Note: the PDK is modified. The flow below ran on IHP SG13G2 with a modified .lib file, in which the cells' delays, pin capacitances and power were randomly rescaled. The results are therefore not those of the original IHP SG13G2. The other PDK files (.lef, .gds, wire RC) are unchanged.

### src/rtl/byte_queue.sv
// byte_queue: single-clock byte FIFO between the USB transaction engine and
// the application. Push/pop strobes are edge-detected so a held strobe moves
// exactly one byte. data_out is registered and holds the last popped byte.
module byte_queue #(
  parameter int WIDTH = 8,
  parameter int DEPTH = 64
) (
  input  logic                       clk48mhz,
  input  logic                       rst,
  input  logic [WIDTH-1:0]           data_in,
  input  logic                       w_clk,
  input  logic                       r_clk,
  output logic [WIDTH-1:0]           data_out,
  output logic                       empty,
  output logic                       full,
  output logic [$clog2(DEPTH):0]     level
);

  localparam int AW = $clog2(DEPTH);
  localparam int LW = AW + 1;

  // Storage array: no reset so it maps onto distributed or block RAM.
  logic [WIDTH-1:0] mem [DEPTH];

  logic             w_q, w_d;
  logic             r_q, r_d;
  logic [AW-1:0]    wr_ptr_q, wr_ptr_d;
  logic [AW-1:0]    rd_ptr_q, rd_ptr_d;
  logic [LW-1:0]    level_q, level_d;
  logic [WIDTH-1:0] data_out_q, data_out_d;

  logic push_req, pop_req;
  logic push_ok, pop_ok;

  // Flags come straight from the registered count: no strobe-to-flag path.
  assign empty    = (level_q == '0);
  assign full     = (level_q == LW'(DEPTH));
  assign level    = level_q;
  assign data_out = data_out_q;

  // Edge detect and acceptance; both judged against pre-edge flags, and
  // reset blocks the memory write so it wins over a concurrent push.
  always_comb begin
    push_req = w_clk & ~w_q;
    pop_req  = r_clk & ~r_q;
    push_ok  = push_req & ~full  & ~rst;
    pop_ok   = pop_req  & ~empty & ~rst;
  end

  // Next-state for pointers, count, output byte and strobe history.
  always_comb begin
    w_d        = w_clk;
    r_d        = r_clk;
    wr_ptr_d   = wr_ptr_q;
    rd_ptr_d   = rd_ptr_q;
    level_d    = level_q;
    data_out_d = data_out_q;
    if (push_ok) wr_ptr_d = wr_ptr_q + AW'(1);
    if (pop_ok) begin
      rd_ptr_d   = rd_ptr_q + AW'(1);
      data_out_d = mem[rd_ptr_q];
    end
    case ({push_ok, pop_ok})
      2'b10:   level_d = level_q + LW'(1);
      2'b01:   level_d = level_q - LW'(1);
      default: level_d = level_q;
    endcase
  end

  // State registers with synchronous active-high reset.
  always_ff @(posedge clk48mhz) begin
    if (rst) begin
      w_q        <= 1'b0;
      r_q        <= 1'b0;
      wr_ptr_q   <= '0;
      rd_ptr_q   <= '0;
      level_q    <= '0;
      data_out_q <= '0;
    end else begin
      w_q        <= w_d;
      r_q        <= r_d;
      wr_ptr_q   <= wr_ptr_d;
      rd_ptr_q   <= rd_ptr_d;
      level_q    <= level_d;
      data_out_q <= data_out_d;
    end
  end

  // Single synchronous write port.
  always_ff @(posedge clk48mhz) begin
    if (push_ok) mem[wr_ptr_q] <= data_in;
  end

endmodule

### config.mk
export PLATFORM = ihp-sg13g2
export DESIGN_NAME = byte_queue
export DESIGN_NICKNAME = d
export VERILOG_FILES = /design/src/rtl/byte_queue.sv
export SDC_FILE = /design/constraint.sdc
export NUM_CORES = 1
export LEC_CHECK = 0
export ABC_AREA = 1
export BUFFER_PORTS_ARGS = -buffer_cell sg13g2_buf_2
export CAP_MARGIN = 20
export CORE_UTILIZATION = 29
export CTS_CLUSTER_SIZE = 5
export DETAILED_ROUTE_END_ITERATION = 8
export GPL_ROUTABILITY_DRIVEN = 0
export GPL_TIMING_DRIVEN = 0
export HOLD_SLACK_MARGIN = 0.03
export LIB_FILES = /design/modified/sg13g2_stdcell_typ_1p20V_25C.lib
export PLACE_DENSITY_LB_ADDON = 0.08
export SLEW_MARGIN = 20
export SYNTH_ARGS = -nofsm -noshare
export SYNTH_HDL_FRONTEND = slang
export SYNTH_SLANG_ARGS = --single-unit
### constraint.sdc
create_clock -name clk48mhz -period 1.2 [get_ports clk48mhz]
set_clock_uncertainty 0.05 [all_clocks]
set_input_delay 0.24 -clock clk48mhz [delete_from_list [all_inputs] [get_ports clk48mhz]]
set_output_delay 0.24 -clock clk48mhz [all_outputs]
set_load 0.005 [all_outputs]
### ihp-sg13g2_excerpts/config.mk
# From ihp-sg13g2/config.mk (excerpt)
# A value set with ?= is a default, which the design's own settings replace.
export DONT_USE_CELLS += \
sg13g2_lgcp_1 \
sg13g2_sighold \
sg13g2_slgcp_1 \
sg13g2_dfrbp_2
export IO_PLACER_V ?= Metal2
export IO_PLACER_H ?= Metal3
export CORE_MARGIN ?= 17.5
export PLACE_DENSITY ?= 0.65
export MIN_ROUTING_LAYER    ?= Metal2
export MAX_ROUTING_LAYER    ?= Metal5
### ihp-sg13g2_excerpts/tech.lef
# From ihp-sg13g2/lef/sg13g2_tech.lef (excerpt)
LAYER Metal2
  TYPE ROUTING ;
  DIRECTION VERTICAL ;
  PITCH 0.48 ;
  WIDTH 0.20 ;
END Metal2
LAYER Metal3
  TYPE ROUTING ;
  DIRECTION HORIZONTAL ;
  PITCH 0.42 ;
  WIDTH 0.20 ;
END Metal3
LAYER Metal4
  TYPE ROUTING ;
  DIRECTION VERTICAL ;
  PITCH 0.48 ;
  WIDTH 0.20 ;
END Metal4
LAYER Metal5
  TYPE ROUTING ;
  DIRECTION HORIZONTAL ;
  PITCH 0.42 ;
  WIDTH 0.20 ;
END Metal5
# From ihp-sg13g2/lef/sg13g2_stdcell.lef (excerpt)
SITE CoreSite
  CLASS CORE ;
  SIZE 0.48 BY 3.78 ;
END CoreSite
### ihp-sg13g2_excerpts/setRC.tcl
# From ihp-sg13g2/setRC.tcl (excerpt)
# Resistance in kohm and capacitance in pF, per um of wire. Final timing uses extracted values instead.
set_layer_rc -layer Metal2 -resistance 2.53519E-03 -capacitance 1.69121E-04
set_layer_rc -layer Metal3 -resistance 1.54329E-03 -capacitance 1.82832E-04
set_layer_rc -layer Metal4 -resistance 6.31424E-04 -capacitance 1.66454E-04
set_layer_rc -layer Metal5 -resistance 6.84051E-04 -capacitance 8.57431E-05
set_wire_rc -signal -resistance 2.07259E-03 -capacitance 1.73072E-04
set_wire_rc -clock -resistance 2.48603E-03 -capacitance 1.44812E-04
### ihp-sg13g2_excerpts/modified/cells.lib
/* modified .lib (not the original values) */
/* An excerpt, not the whole library; the values are the modified ones that the flow read. Cells:
   for some kinds of gate, the type with the most total area after synthesis of the first run. It
   also covers part of the worst setup path after synthesis of the first run. Some of that path's
   arcs have their delay table, with only the index points near the path's slews and loads. Where
   several tables fit an arc's edges, the slowest sets its delay; tables that set no delay on this
   path are left out. The other tables are samples, cut to their first index points. Everything else
   is left out. */
/* /design/modified/sg13g2_stdcell_typ_1p20V_25C.lib (modified) */
library (sg13g2_stdcell_typ_1p20V_25C) {
  delay_model : table_lookup;
  capacitive_load_unit (1,pf);
  leakage_power_unit : "1pW";
  time_unit : "1ns";
  voltage_unit : "1V";
  input_threshold_pct_fall : 50;
  input_threshold_pct_rise : 50;
  nom_voltage : 1.2;
  output_threshold_pct_fall : 50;
  output_threshold_pct_rise : 50;
  slew_lower_threshold_pct_fall : 20;
  slew_lower_threshold_pct_rise : 20;
  slew_upper_threshold_pct_fall : 80;
  slew_upper_threshold_pct_rise : 80;
  power_lut_template (POWER_7x7ds1) {
    variable_1 : input_transition_time;
    variable_2 : total_output_net_capacitance;
  }
  lu_table_template (TIMING_DELAY_7x7ds1) {
    variable_1 : input_net_transition;
    variable_2 : total_output_net_capacitance;
  }
  power_lut_template (passive_POWER_7x1ds1) {
    variable_1 : input_transition_time;
  }
  cell (sg13g2_a21oi_1) {
    area : 9.072;
    cell_leakage_power : 88.1473;
    pin (Y) {
      direction : "output";
      function : "!((A1*A2)+B1)";
      internal_power () {
        related_pin : "B1";
        rise_power (POWER_7x7ds1) {
          index_1 ("0.0186, 0.0966, 0.174");
          index_2 ("0.001, 0.0234");
          values ( \
            "0.00145515, 0.00174549", \
            "0.00141658, 0.00158401", \
            "0.00151651, 0.00153434" \
          );
        }
      }
    }
    pin (A1) {
      direction : "input";
      capacitance : 0.00271253;
    }
    pin (A2) {
      direction : "input";
      capacitance : 0.00274454;
    }
    pin (B1) {
      direction : "input";
      capacitance : 0.00259046;
    }
  }
  cell (sg13g2_a21oi_2) {
    area : 14.5152;
    pin (Y) {
      direction : "output";
      function : "!((A1*A2)+B1)";
      timing () {
        related_pin : "B1";
        timing_sense : negative_unate;
        timing_type : combinational;
        when : "(A1 * !A2)";
        cell_rise (TIMING_DELAY_7x7ds1) {
          index_1 ("0.0186, 0.0966");
          index_2 ("0.001, 0.0468");
          values ( \
            "0.0261295, 0.115179", \
            "0.0429353, 0.138082" \
          );
        }
      }
    }
    pin (A1) {
      direction : "input";
      capacitance : 0.00523174;
    }
    pin (A2) {
      direction : "input";
      capacitance : 0.00547225;
    }
    pin (B1) {
      direction : "input";
      capacitance : 0.0050761;
    }
  }
  cell (sg13g2_and2_1) {
    area : 9.072;
    cell_leakage_power : 107.336;
    pin (X) {
      direction : "output";
      function : "(A*B)";
      timing () {
        related_pin : "A";
        timing_sense : positive_unate;
        timing_type : combinational;
        cell_rise (TIMING_DELAY_7x7ds1) {
          index_1 ("0.0186, 0.0966");
          index_2 ("0.001, 0.0234, 0.039");
          values ( \
            "0.051712, 0.105364, 0.139452", \
            "0.07682, 0.131231, 0.16526" \
          );
        }
      }
    }
    pin (A) {
      direction : "input";
      capacitance : 0.00226288;
    }
    pin (B) {
      direction : "input";
      capacitance : 0.00225715;
    }
  }
  cell (sg13g2_buf_8) {
    area : 23.5872;
    cell_leakage_power : 568.006;
    pin (X) {
      direction : "output";
      function : "A";
      timing () {
        related_pin : "A";
        timing_sense : positive_unate;
        timing_type : combinational;
        cell_rise (TIMING_DELAY_7x7ds1) {
          index_1 ("0.0186, 0.0966, 0.174");
          index_2 ("0.001, 0.1872");
          values ( \
            "0.0653684, 0.150592", \
            "0.109604, 0.196203", \
            "0.138383, 0.22728" \
          );
        }
      }
    }
    pin (A) {
      direction : "input";
      capacitance : 0.0099363;
    }
  }
  cell (sg13g2_dfrbpq_1) {
    area : 48.9888;
    cell_leakage_power : 479.885;
    pin (Q) {
      direction : "output";
      function : "IQ";
      timing () {
        related_pin : "CLK";
        timing_sense : non_unate;
        timing_type : rising_edge;
        cell_rise (TIMING_DELAY_7x7ds1) {
          index_1 ("0.0186, 0.0966");
          index_2 ("0.001, 0.0234");
          values ( \
            "0.104729, 0.148443", \
            "0.129902, 0.174" \
          );
        }
      }
    }
    pin (CLK) {
      direction : "input";
      capacitance : 0.00310204;
      internal_power () {
        rise_power (passive_POWER_7x1ds1) {
          index_1 ("0.0186, 0.0966, 0.174");
          values ( \
            "0.0082851, 0.00799537, 0.00801517" \
          );
        }
      }
    }
    pin (D) {
      direction : "input";
      capacitance : 0.00158997;
    }
    pin (RESET_B) {
      direction : "input";
      capacitance : 0.00569706;
    }
    ff (IQ,IQN) {
      clear : "RESET_B'";
      clocked_on : "CLK";
      next_state : "D";
    }
  }
  cell (sg13g2_inv_1) {
    area : 5.4432;
    cell_leakage_power : 41.5821;
    pin (Y) {
      direction : "output";
      function : "!(A)";
      timing () {
        related_pin : "A";
        timing_sense : negative_unate;
        timing_type : combinational;
        cell_rise (TIMING_DELAY_7x7ds1) {
          index_1 ("0.0186, 0.0966, 0.174");
          index_2 ("0.001, 0.0234");
          values ( \
            "0.0143953, 0.0594278", \
            "0.0278834, 0.0891653", \
            "0.0346215, 0.112721" \
          );
        }
      }
    }
    pin (A) {
      direction : "input";
      capacitance : 0.00275275;
    }
  }
  cell (sg13g2_mux2_1) {
    area : 18.144;
    cell_leakage_power : 275.9;
    pin (X) {
      direction : "output";
      function : "(!S*A0)+(S*A1)";
      timing () {
        related_pin : "A0";
        timing_sense : positive_unate;
        timing_type : combinational;
        cell_rise (TIMING_DELAY_7x7ds1) {
          index_1 ("0.0186, 0.0966");
          index_2 ("0.001, 0.0234");
          values ( \
            "0.0575442, 0.108982", \
            "0.0834113, 0.135091" \
          );
        }
      }
    }
    pin (A0) {
      direction : "input";
      capacitance : 0.00261372;
    }
    pin (A1) {
      direction : "input";
      capacitance : 0.00271153;
    }
    pin (S) {
      direction : "input";
      capacitance : 0.00474729;
    }
  }
  cell (sg13g2_nand2_1) {
    area : 7.2576;
    cell_leakage_power : 51.9972;
    pin (Y) {
      direction : "output";
      function : "!(A*B)";
      timing () {
        related_pin : "A";
        timing_sense : negative_unate;
        timing_type : combinational;
        cell_fall (TIMING_DELAY_7x7ds1) {
          index_1 ("0.0186, 0.0966");
          index_2 ("0.001, 0.0234");
          values ( \
            "0.0343702, 0.141522", \
            "0.0603416, 0.188783" \
          );
        }
      }
    }
    pin (A) {
      direction : "input";
      capacitance : 0.00239532;
    }
    pin (B) {
      direction : "input";
      capacitance : 0.00247184;
    }
  }
  cell (sg13g2_nand2_2) {
    area : 10.8864;
    pin (Y) {
      direction : "output";
      function : "!(A*B)";
      timing () {
        related_pin : "A";
        timing_sense : negative_unate;
        timing_type : combinational;
        cell_fall (TIMING_DELAY_7x7ds1) {
          index_1 ("0.0186, 0.0966, 0.174");
          index_2 ("0.001, 0.0468");
          values ( \
            "0.0316453, 0.146475", \
            "0.0554772, 0.193669", \
            "0.0689237, 0.234661" \
          );
        }
      }
    }
    pin (A) {
      direction : "input";
      capacitance : 0.00464104;
    }
    pin (B) {
      direction : "input";
      capacitance : 0.0047419;
    }
  }
  cell (sg13g2_nor2_1) {
    area : 7.2576;
    cell_leakage_power : 95.362;
    pin (Y) {
      direction : "output";
      function : "!(A+B)";
      timing () {
        related_pin : "B";
        timing_sense : negative_unate;
        timing_type : combinational;
        cell_fall (TIMING_DELAY_7x7ds1) {
          index_1 ("0.0186, 0.0966");
          index_2 ("0.001, 0.0234");
          values ( \
            "0.0195254, 0.0656291", \
            "0.0384449, 0.106605" \
          );
        }
      }
      internal_power () {
        related_pin : "B";
        rise_power (POWER_7x7ds1) {
          index_1 ("0.0186, 0.0966");
          index_2 ("0.001, 0.0234, 0.039");
          values ( \
            "0.00171762, 0.00203889, 0.00204082", \
            "0.00165348, 0.00184412, 0.00187143" \
          );
        }
      }
    }
    pin (A) {
      direction : "input";
      capacitance : 0.00276702;
    }
    pin (B) {
      direction : "input";
      capacitance : 0.00265634;
    }
  }
  cell (sg13g2_o21ai_1) {
    area : 9.072;
    cell_leakage_power : 96.2464;
    pin (Y) {
      direction : "output";
      function : "!((A1+A2)*B1)";
      timing () {
        related_pin : "A1";
        timing_sense : negative_unate;
        timing_type : combinational;
        cell_rise (TIMING_DELAY_7x7ds1) {
          index_1 ("0.0186, 0.0966");
          index_2 ("0.001, 0.0234, 0.039");
          values ( \
            "0.062831, 0.210209, 0.311125", \
            "0.0896274, 0.24067, 0.341852" \
          );
        }
      }
    }
    pin (A1) {
      direction : "input";
      capacitance : 0.00286582;
    }
    pin (A2) {
      direction : "input";
      capacitance : 0.00283951;
    }
    pin (B1) {
      direction : "input";
      capacitance : 0.00272819;
    }
  }
  cell (sg13g2_tiehi) {
    area : 7.2576;
    cell_leakage_power : 47.6142;
    pin (L_HI) {
      direction : "output";
      function : "1";
    }
  }
  cell (sg13g2_xnor2_1) {
    area : 14.5152;
    cell_leakage_power : 247.354;
    pin (Y) {
      direction : "output";
      function : "!(A^B)";
      timing () {
        related_pin : "A";
        timing_sense : non_unate;
        timing_type : combinational;
        cell_rise (TIMING_DELAY_7x7ds1) {
          index_1 ("0.0186, 0.0966, 0.174");
          index_2 ("0.001, 0.0234, 0.039");
          values ( \
            "0.0397092, 0.136083, 0.201733", \
            "0.0598146, 0.159566, 0.225482", \
            "0.0723045, 0.179848, 0.246333" \
          );
        }
      }
    }
    pin (A) {
      direction : "input";
      capacitance : 0.00590288;
    }
    pin (B) {
      direction : "input";
      capacitance : 0.00534273;
    }
  }
}
The following results are with the modified .lib, not the original.
The excerpt's cells in the synthesized netlist of the first run --
Cells by type:
- dfrbpq_1 | count 541, area 26502.9 um2
- a21oi_1 | count 729, area 6613.5 um2
- nor2_1 | count 551, area 3998.9 um2
- buf_8 | count 114, area 2688.9 um2
- nand2_1 | count 136, area 987.0 um2
- inv_1 | count 150, area 816.5 um2
- mux2_1 | count 42, area 762.0 um2
- o21ai_1 | count 67, area 607.8 um2
- and2_1 | count 62, area 562.5 um2
- xnor2_1 | count 8, area 116.1 um2
- a21oi_2 | count 7, area 101.6 um2
- nand2_2 | count 5, area 54.4 um2
- tiehi | count 1, area 7.3 um2
- types not in the excerpt (22) | count 463, area 5805.0 um2
- total | count 2876, area 49624.6 um2

Worst setup path after synthesis of the first run, arc by arc --
OpenSTA, ideal clock, no wires.
Launch: kind input port to flip-flop, input arrival 0.2400 ns
Arc by arc:
- nor2b_2 | pins B_N to Y, transitions rise to rise, input slew 0.0000 ns, output load 0.0040 pF, arc delay 0.0698 ns, output arrival 0.3098 ns
- nand2_1 | pins A to Y, transitions rise to fall, input slew 0.0317 ns, output load 0.0050 pF, arc delay 0.0582 ns, output arrival 0.3680 ns
- a21oi_2 | pins B1 to Y, transitions fall to rise, input slew 0.0486 ns, output load 0.0101 pF, arc delay 0.0508 ns, output arrival 0.4188 ns
- buf_8 | pins A to X, transitions rise to rise, input slew 0.0466 ns, output load 0.0427 pF, arc delay 0.1005 ns, output arrival 0.5192 ns
- nand2_2 | pins A to Y, transitions rise to fall, input slew 0.0417 ns, output load 0.0224 pF, arc delay 0.0957 ns, output arrival 0.6149 ns
- nor2_2 | pins B to Y, transitions fall to rise, input slew 0.0913 ns, output load 0.0101 pF, arc delay 0.0739 ns, output arrival 0.6888 ns
- buf_8 | pins A to X, transitions rise to rise, input slew 0.0630 ns, output load 0.0158 pF, arc delay 0.0974 ns, output arrival 0.7862 ns
- and2_1 | pins A to X, transitions rise to rise, input slew 0.0276 ns, output load 0.0101 pF, arc delay 0.0764 ns, output arrival 0.8626 ns
- buf_8 | pins A to X, transitions rise to rise, input slew 0.0430 ns, output load 0.0364 pF, arc delay 0.0955 ns, output arrival 0.9582 ns
- buf_16 | pins A to X, transitions rise to rise, input slew 0.0380 ns, output load 0.0277 pF, arc delay 0.0827 ns, output arrival 1.0408 ns
- nor2_1 | pins B to Y, transitions rise to fall, input slew 0.0255 ns, output load 0.0025 pF, arc delay 0.0245 ns, output arrival 1.0653 ns
- a21oi_1 | pins B1 to Y, transitions fall to rise, input slew 0.0178 ns, output load 0.0016 pF, arc delay 0.0308 ns, output arrival 1.0962 ns
At the end point: arrival time 1.0962 ns, required time 1.0709 ns, path slack -0.0252 ns

The following results are with the modified .lib, not the original.
==> metrics.log, run 1 <==
[metrics] DPL Wire Length: 144000 um
[metrics] DRC: 0
[metrics] Critical Path Fanout Max: 8
[metrics] violations in the final reports: max-fanout violations, negative setup slack
[metrics] busiest grt layer: Metal2
[metrics] worst reg-to-reg path cell count: 11
[metrics] Pre-Repair DR Iteration Count: 5
[metrics] worst setup slack for register-to-register paths: -440 ps
[metrics] worst IR drop on VDD: 0.0153 V
[metrics] die boundary width: 449 um
[metrics] H-tree Lvls: 4
[metrics] pins over their fanout limit: 2
[metrics] number of antenna violations at the first check in global routing: 1
[metrics] count of final max-slew check failures: 0
[metrics] count of cell instances traversed by the critical path: 11
[metrics] number of clock buffers inserted by TritonCTS: ~130
[metrics] cell family contributing the most delay on the critical path: buffers and inverters
[metrics] Filler Cells Inserted: roughly 10000
[metrics] max capacitance violation total: 0
[metrics] Metal2 Track Usage GR: 27.5%
[metrics] pin count of the biggest net entering global routing: 17
[metrics] ranking of synthesized cells by area: sg13g2_dfrbpq_1 53%, sg13g2_a21oi_1 13%, sg13g2_nor2_1 8.1%
[metrics] post-synth cell types: 35
[metrics] count of nets left with antenna violations after detail routing: 0
[metrics] clock insertion delay at the later pin of the skew report: 460 ps
[metrics] Crit path buffers/inverters: 6
[metrics] hold violation count in the final report: 0
[metrics] library cell used as clock root buffer: sg13g2_buf_16
[metrics] GRT Resource Usage Total: 12.3%
[metrics] area share of the largest cell type after synthesis: a little over half
[metrics] critical path data arrival time: a little under 2000 ps
[metrics] Avg Vias per Cell: a little over 6
[metrics] Reg-to-Reg Start: rd_ptr_q[2]
[metrics] share of layout cells above drive strength 1: between 30% and 40%
[metrics] signed area change from the synthesized netlist to the final layout: 46.7%
[metrics] global-route congestion overflow total: 0
[metrics] highest-delay cell along the critical path: sg13g2_buf_4
[metrics] top_reg_cell synth: sg13g2_dfrbpq_1
[metrics] critical setup path kind: flip-flop to flip-flop
[metrics] Metal4 track utilization from global routing: less than 1%
[metrics] transition time at the pin with the least slew margin: ~480 ps
[metrics] most area-hungry cell type in the Yosys netlist: sg13g2_dfrbpq_1
[metrics] number of cells in the finished layout apart from fillers: 3958
[metrics] FP Rows: approximately 110
[metrics] total negative slack: -57920 ps
[metrics] Metal3 capacity usage during global routing: between 20% and 30%
[metrics] hold slack: 124 ps
[metrics] IO Port Bufs: 28
[metrics] first-pass GRT wire length: between 200000 and 300000 um
[metrics] clk slew on worst S/H paths: 30 ps
[metrics] starting density of the core: 29.1%
[metrics] per-instance average area after synthesis: 17.3 um2
[metrics] Yosys warnings: 1
[metrics] number of placed instances with taps included: roughly 3700
[metrics] Sink Count: 541
[metrics] maximum achievable frequency: 609 MHz
[metrics] Taps Inserted: 0
[metrics] CP endpoint: data_out[3]
[metrics] Total Die Area: 201000 um2
[metrics] static power due to leakage: 5620 nW
[metrics] result of the run: complete, but fails checks
[metrics] unrepaired setup endpoints after global routing: yes
[metrics] Final Cycle Share: 137%
[metrics] aggregate routed wire length: 194000 um
[metrics] # setup viols final: 528
[metrics] number of nets in the finished design: 3965
[metrics] number of flip-flops and latches in the synthesized netlist: 541
[metrics] via count: 24600
[metrics] CP max stage delay: 230 ps
[metrics] reg-to-reg critical path endpoint: data_out[3]
[metrics] post-route total power: 0.0436 W
[metrics] maximum clock insertion buffer count: 3
[metrics] number of DRC markers after the initial detailed-route iteration: 1816
[metrics] Boundary Pins: 29
[metrics] fraction of the core area covered by cells at the end of the flow: 42.7%
[metrics] DIE HEIGHT: 449 um
[metrics] average wire length per cell after detail routing: 49.0 um
[metrics] launch point of the critical path: rd_ptr_q[2]
[metrics] post-layout minimum cycle time: 1640 ps
[metrics] leading post-synthesis cells by instance count: 729 x sg13g2_a21oi_1, 551 x sg13g2_nor2_1, 541 x sg13g2_dfrbpq_1
[metrics] cell area after technology mapping: between 40000 and 50000 um2
[metrics] Cell Chain, Critical Path: buf_2, inv_1, buf_4, buf_16, buf_2, buf_4, nor2_1, a22oi_1, a21oi_1, a22oi_1, a21oi_1
[metrics] TritonCTS clock tree: built
[metrics] Crit. End Element: flip-flop
[metrics] Crit path required time: between 1500 and 2000 ps
[metrics] slack of the critical path: -443 ps
[metrics] sort of element at the start of the critical path: flip-flop
[metrics] area of the core region: ~170000 um2
[metrics] worst hold path type: primary input to flip-flop
[metrics] worst relative slew slack: 81.0%
[metrics] Cells after Synth: 2876
[metrics] most used standard cell by instance count after synthesis: sg13g2_a21oi_1
[metrics] vias in the first global route: 24700
[metrics] part of the Yosys area used for sequential elements: 53.4%
[metrics] Power per Cell Area: between 500 and 600 nW/um2
stage by stage:
step	area [um2]	worst slack [ps]
final	72800	-443
after global routing	72800	-491
after CTS	70700	-382
after detailed placement	56100	-2180
after global placement	54500	-1120
after floorplan	54300	-25.1
how the worst min path moves through the flow:
stage | start | to | slack (ps) | depth (start not counted)
6_report | data_in[6] | mem[30][6] | 120 | 4
3_5_place_dp | mem[60][5] | mem[60][5] | 150 | 2
4_1_cts | data_in[6] | mem[30][6] | 60 | 4
3_3_place_gp | mem[10][6] | mem[10][6] | 150 | 2
2_1_floorplan | mem[11][6] | mem[11][6] | 140 | 2
5_1_grt | data_in[6] | mem[30][6] | 70 | 4
layout make-up:
class	count	area [um2]	area share (%)
Buffer	259	6010	8.25
Tie cell	541	3930	5.39
Timing Repair Buffer	454	9780	13.4
Clock buffer	131	5880	8.08
Inverter	159	947	1.30
Sequential cell	541	26500	36.4
Antenna cell	2	10.9	0.0150
Multi-Input combinational cell	1871	19700	27.1
flip-flops by register name, indices dropped and copies added (netlist names):
signal and cells:
mem 512, data_out 8, level 7, rd_ptr_q 6, wr_ptr_q 6, r_q 1
w_q 1
where the power goes:
group	total (W)	internal, W	switching (W)
clock network	0.0215	0.0139	0.00765
registers	0.0188	0.0186	0.000151
logic	0.00333	0.00108	0.00225
repair_timing:
action	4_1_cts	5_1_grt
hold buffers	10	0
endpoints found under the hold margin	12	0
setup buffers	161	53
pin swaps	70	66
gates cloned	0	0
resized for setup	1004	357
endpoints found under the setup margin	536	538
layout by cell type, fill, tap and decap left out:
cell type / count
sg13g2_nand3b_1: 1
sg13g2_buf_1: 201
sg13g2_nor2_1: 379
sg13g2_inv_4: 6
sg13g2_nor4_1: 1
sg13g2_buf_8: 186
sg13g2_nand2_2: 20
sg13g2_buf_4: 46
sg13g2_a21oi_2: 387
sg13g2_buf_2: 88
sg13g2_o21ai_1: 67
sg13g2_a22oi_1: 76
sg13g2_nand2_1: 121
sg13g2_xnor2_1: 8
sg13g2_nor2b_1: 5
sg13g2_inv_8: 3
sg13g2_and3_1: 1
sg13g2_a21oi_1: 349
sg13g2_and2_2: 39
sg13g2_a221oi_1: 62
sg13g2_nand2b_2: 1
sg13g2_nor3_2: 13
sg13g2_tiehi: 541
sg13g2_inv_2: 6
sg13g2_dfrbpq_1: 534
sg13g2_inv_1: 144
sg13g2_nor3_1: 11
sg13g2_and2_1: 23
sg13g2_a21o_1: 9
sg13g2_dfrbpq_2: 7
sg13g2_nor2_2: 195
sg13g2_nand3_1: 49
sg13g2_antennanp: 2
sg13g2_nor2b_2: 10
sg13g2_mux2_1: 42
sg13g2_xor2_1: 1
sg13g2_buf_16: 313
sg13g2_nand2b_1: 1
sg13g2_dlygate4sd3_1: 10
per-layer routing:
metal	wire [um]	vias to the layer above
Metal1	-	11800
Metal2	91400	12000
Metal3	93200	846
Metal4	8860	32
Metal5	340	-
worst register-to-register path: cells and delay by family (launching register included):
family                 cells  stage delay [ps]
AO/OA/AOI/OAI              4              430
flip-flops                 1              110
AND/OR/NAND/NOR            1               60
buffers and inverters      6              910
cell families after synthesis:
group,count (synthesis),synth area share [%]
other,1,0.0146
AO/OA/AOI/OAI,950,18.5
AND/OR/NAND/NOR,870,13.6
XOR/XNOR,9,0.263
multiplexers,42,1.54
flip-flops,541,53.4
buffers and inverters,463,12.7
(Power assumes the default switching activity.)
==> run 2, diff against run 1 <==
==> constraint.sdc (replaced) <==
create_clock -name clk48mhz -period 1.2 [get_ports clk48mhz]
set_clock_uncertainty 0.05 [all_clocks]
set_input_delay 0.12 -clock clk48mhz [delete_from_list [all_inputs] [get_ports clk48mhz]]
set_output_delay 0.12 -clock clk48mhz [all_outputs]
set_load 0.005 [all_outputs]
The following results are with the modified .lib, not the original.
==> run 2 against run 1 <==
Effect of this change:
- the run still ends with max-fanout violations, negative setup slack unresolved
- final area is 7.2% lower
- die area stayed put
- worst hold slack worse by 6.1 ps
- count of clock-buffer cells in the layout stayed put
- register-to-register slack worse by 60 ps
- final cell count is 2.0% lower
- setup slack worse by 110 ps
- critical path depth is 6 higher
- combinational power is 4% lower
- sequential power hardly changed
- global-route usage is 0.053 points higher
- clock power hardly changed
==> metrics.log, run 2 (synthesized netlist as in run 1, its figures left out) <==
[metrics] hold-critical path depth: 5
[metrics] dpl ws: -2370 ps
[metrics] die boundary width: 449 um
[metrics] # setup viols final: 532
[metrics] Filler Cells Inserted: 10500
[metrics] Metal2 Routed Length: 88900 um
[metrics] Power per Cell Area: between 600 and 700 nW/um2
[metrics] Crit. End Element: flip-flop
[metrics] Metal3 wire length: 96700 um
[metrics] Boundary Pins: 29
[metrics] Sink Count: 541
[metrics] Reg-to-Reg Start: rd_ptr_q[0]
[metrics] share of layout cells above drive strength 1: between 10% and 20%
[metrics] worst hold endpoint: mem[47][3]
[metrics] unrepaired setup endpoints after global routing: yes
[metrics] register share of total power: about 43%
[metrics] GRT Resource Usage Total: 12.3%
[metrics] relative contribution of the clock network to total power: 49.6%
[metrics] switching part of the total: 23.2%
[metrics] number of DRC markers after the initial detailed-route iteration: 1624
[metrics] DIE HEIGHT: 449 um
[metrics] worst setup slack for register-to-register paths: -500 ps
[metrics] critical setup path kind: primary input to flip-flop
[metrics] number of flip-flops in the largest register: 512
[metrics] average wire length per cell after detail routing: 50.3 um
[metrics] number of nets in the finished design: ~3900
[metrics] worst relative slew slack: 73.7%
[metrics] vias in the first global route: 23700
[metrics] worst IR drop on VDD: 0.0251 V
[metrics] number of antenna violations at the first check in global routing: 8
[metrics] count of final max-slew check failures: 0
[metrics] Final Cycle Share: 146%
[metrics] via count: 24000
[metrics] total negative slack: -114790 ps
[metrics] Internal Dissipation: 0.0335 W
[metrics] violations in the final reports: max-fanout violations, negative setup slack
[metrics] hold slack: 118 ps
[metrics] global-route congestion overflow total: 0
[metrics] count of antenna diodes in the layout: 0
[metrics] Critical Path Fanout Max: 7
[metrics] maximum clock insertion buffer count: 3
[metrics] H-tree Lvls: 4
[metrics] maximum achievable frequency: around 570 MHz
[metrics] switching power: 0.0101 W
[metrics] most common library cell in the layout ignoring fill and taps: sg13g2_a21oi_1
[metrics] post-layout minimum cycle time: 1750 ps
[metrics] TritonCTS clock tree: built
[metrics] Pre-Repair DR Iteration Count: 4
[metrics] count of nets left with antenna violations after detail routing: 0
[metrics] Reg with most FFs: mem
[metrics] Metal4 wire length: 9150 um
[metrics] worst hold path type: primary input to flip-flop
[metrics] result of the run: complete, but fails checks
[metrics] Total Die Area: 201000 um2
[metrics] Crit path required time: between 1500 and 2000 ps
[metrics] max capacitance violation total: 0
[metrics] hold violation count in the final report: 0
[metrics] sort of element at the start of the critical path: primary input
[metrics] transition time at the pin with the least slew margin: 659 ps
[metrics] Combinational Power Share: under 10%
[metrics] DPL Wire Length: roughly 150000 um
[metrics] static power due to leakage: 5790 nW
[metrics] Worst Min Path Start: data_in[3]
[metrics] FP Rows: around 110
[metrics] DRC: 0
[metrics] clk slew on worst S/H paths: 30 ps
[metrics] slack of the critical path: -550 ps
[metrics] Taps Inserted: 0
[metrics] top library cells by usage in the layout, fill and taps aside: 656 x sg13g2_a21oi_1, 541 x sg13g2_tiehi, 533 x sg13g2_dfrbpq_1
[metrics] number of clock buffers inserted by TritonCTS: 126
[metrics] library cell used as clock root buffer: sg13g2_buf_16
[metrics] number of cells in the finished layout apart from fillers: roughly 3900
[metrics] aggregate routed wire length: 195000 um
[metrics] worst reg-to-reg path cell count: 15
[metrics] area of the core region: 170000 um2
[metrics] starting density of the core: 29.1%
[metrics] pin count of the biggest net entering global routing: 17
[metrics] number of placed instances with taps included: 3660
[metrics] pins over their fanout limit: 1
[metrics] post-route total power: 0.0436 W
[metrics] signed area change from the synthesized netlist to the final layout: 36.1%
[metrics] clock insertion delay at the later pin of the skew report: 500 ps
[metrics] reg-to-reg critical path endpoint: data_out[5]
[metrics] first-pass GRT wire length: roughly 250000 um
[metrics] IO Port Bufs: 28
[metrics] critical path data arrival time: 2090 ps
[metrics] Avg Vias per Cell: 6.18
-- run 2: changes by cell type in the layout (fill, tap and decap cells not counted), sizes merged --
cell and change:
dlygate4sd2 +1, antennanp -2, dlygate4sd3 +6, buf -85
-- run 2: metrics by stage --
| step | util [%] | area [um2] |
|---|---|---|
| floorplan | - | 53500 |
| finish | 39.7 | 67500 |
| global placement | 31.6 | 53800 |
| CTS | 38.5 | 65500 |
| detailed placement | 32.5 | 55400 |
| global route | 39.7 | 67500 |
-- run 2: power by group through the flow --
stage          combinational [W]  clock (W)  sequential, W
2_1_floorplan            0.00112          0         0.0189
3_3_place_gp             0.00233          0         0.0189
3_5_place_dp             0.00259          0         0.0189
4_1_cts                  0.00304     0.0216         0.0188
5_1_grt                  0.00345     0.0224         0.0188
6_report                 0.00320     0.0216         0.0188
-- run 2: timing repair --
action	CTS	global route
endpoints found under the setup margin	536	546
setup buffers	38	48
resized for setup	564	198
hold buffers	10	7
pin swaps	47	36
endpoints found under the hold margin	24	21
-- run 2: worst max-delay path by stage --
stage                        endpoint         from  slack [ps]  depth (start not counted)
final                     rd_ptr_q[5]          rst        -550                         17
after global placement    data_out[3]  rd_ptr_q[1]       -1180                         10
after global routing      data_out[6]  rd_ptr_q[0]        -620                         14
after detailed placement  data_out[3]  rd_ptr_q[1]       -2370                         13
after CTS                 data_out[6]  rd_ptr_q[1]        -480                         14
after floorplan            mem[24][6]     level[2]          50                         14
-- run 2: final cells by class --
cell class | count | area (um2) | area share, %
Clock buffer | 131 | 5880 | 8.71
Multi-Input combinational cell | 1871 | 17500 | 25.9
Inverter | 159 | 951 | 1.41
Buffer | 290 | 6480 | 9.59
Tie cell | 541 | 3930 | 5.82
Sequential cell | 541 | 26500 | 39.3
Timing Repair Buffer | 345 | 6280 | 9.31
-- run 2: metal layers --
metal   up-vias  GRT usage, %  share of wire [%]
Metal5        -        0.0134               0.12
Metal2    11600          26.8                 46
Metal3      776          22.2                 50
Metal4       20         0.701                4.7
Metal1    11600             -                  -
-- run 2: critical path, stage by stage --
cell and delay [ps]:
sg13g2_buf_2 80, sg13g2_buf_8 90, sg13g2_buf_1 200, sg13g2_nor2b_2 60, sg13g2_dlygate4sd3_1 460, sg13g2_nand2b_2 60
sg13g2_a21oi_2 50, sg13g2_buf_8 120, sg13g2_inv_8 30, sg13g2_dlygate4sd2_1 330, sg13g2_nor2_2 110, sg13g2_nand2_2 80
sg13g2_nor2_2 90, sg13g2_nand2_2 70, sg13g2_inv_1 40, sg13g2_nor2_1 30, sg13g2_nor3_1 70
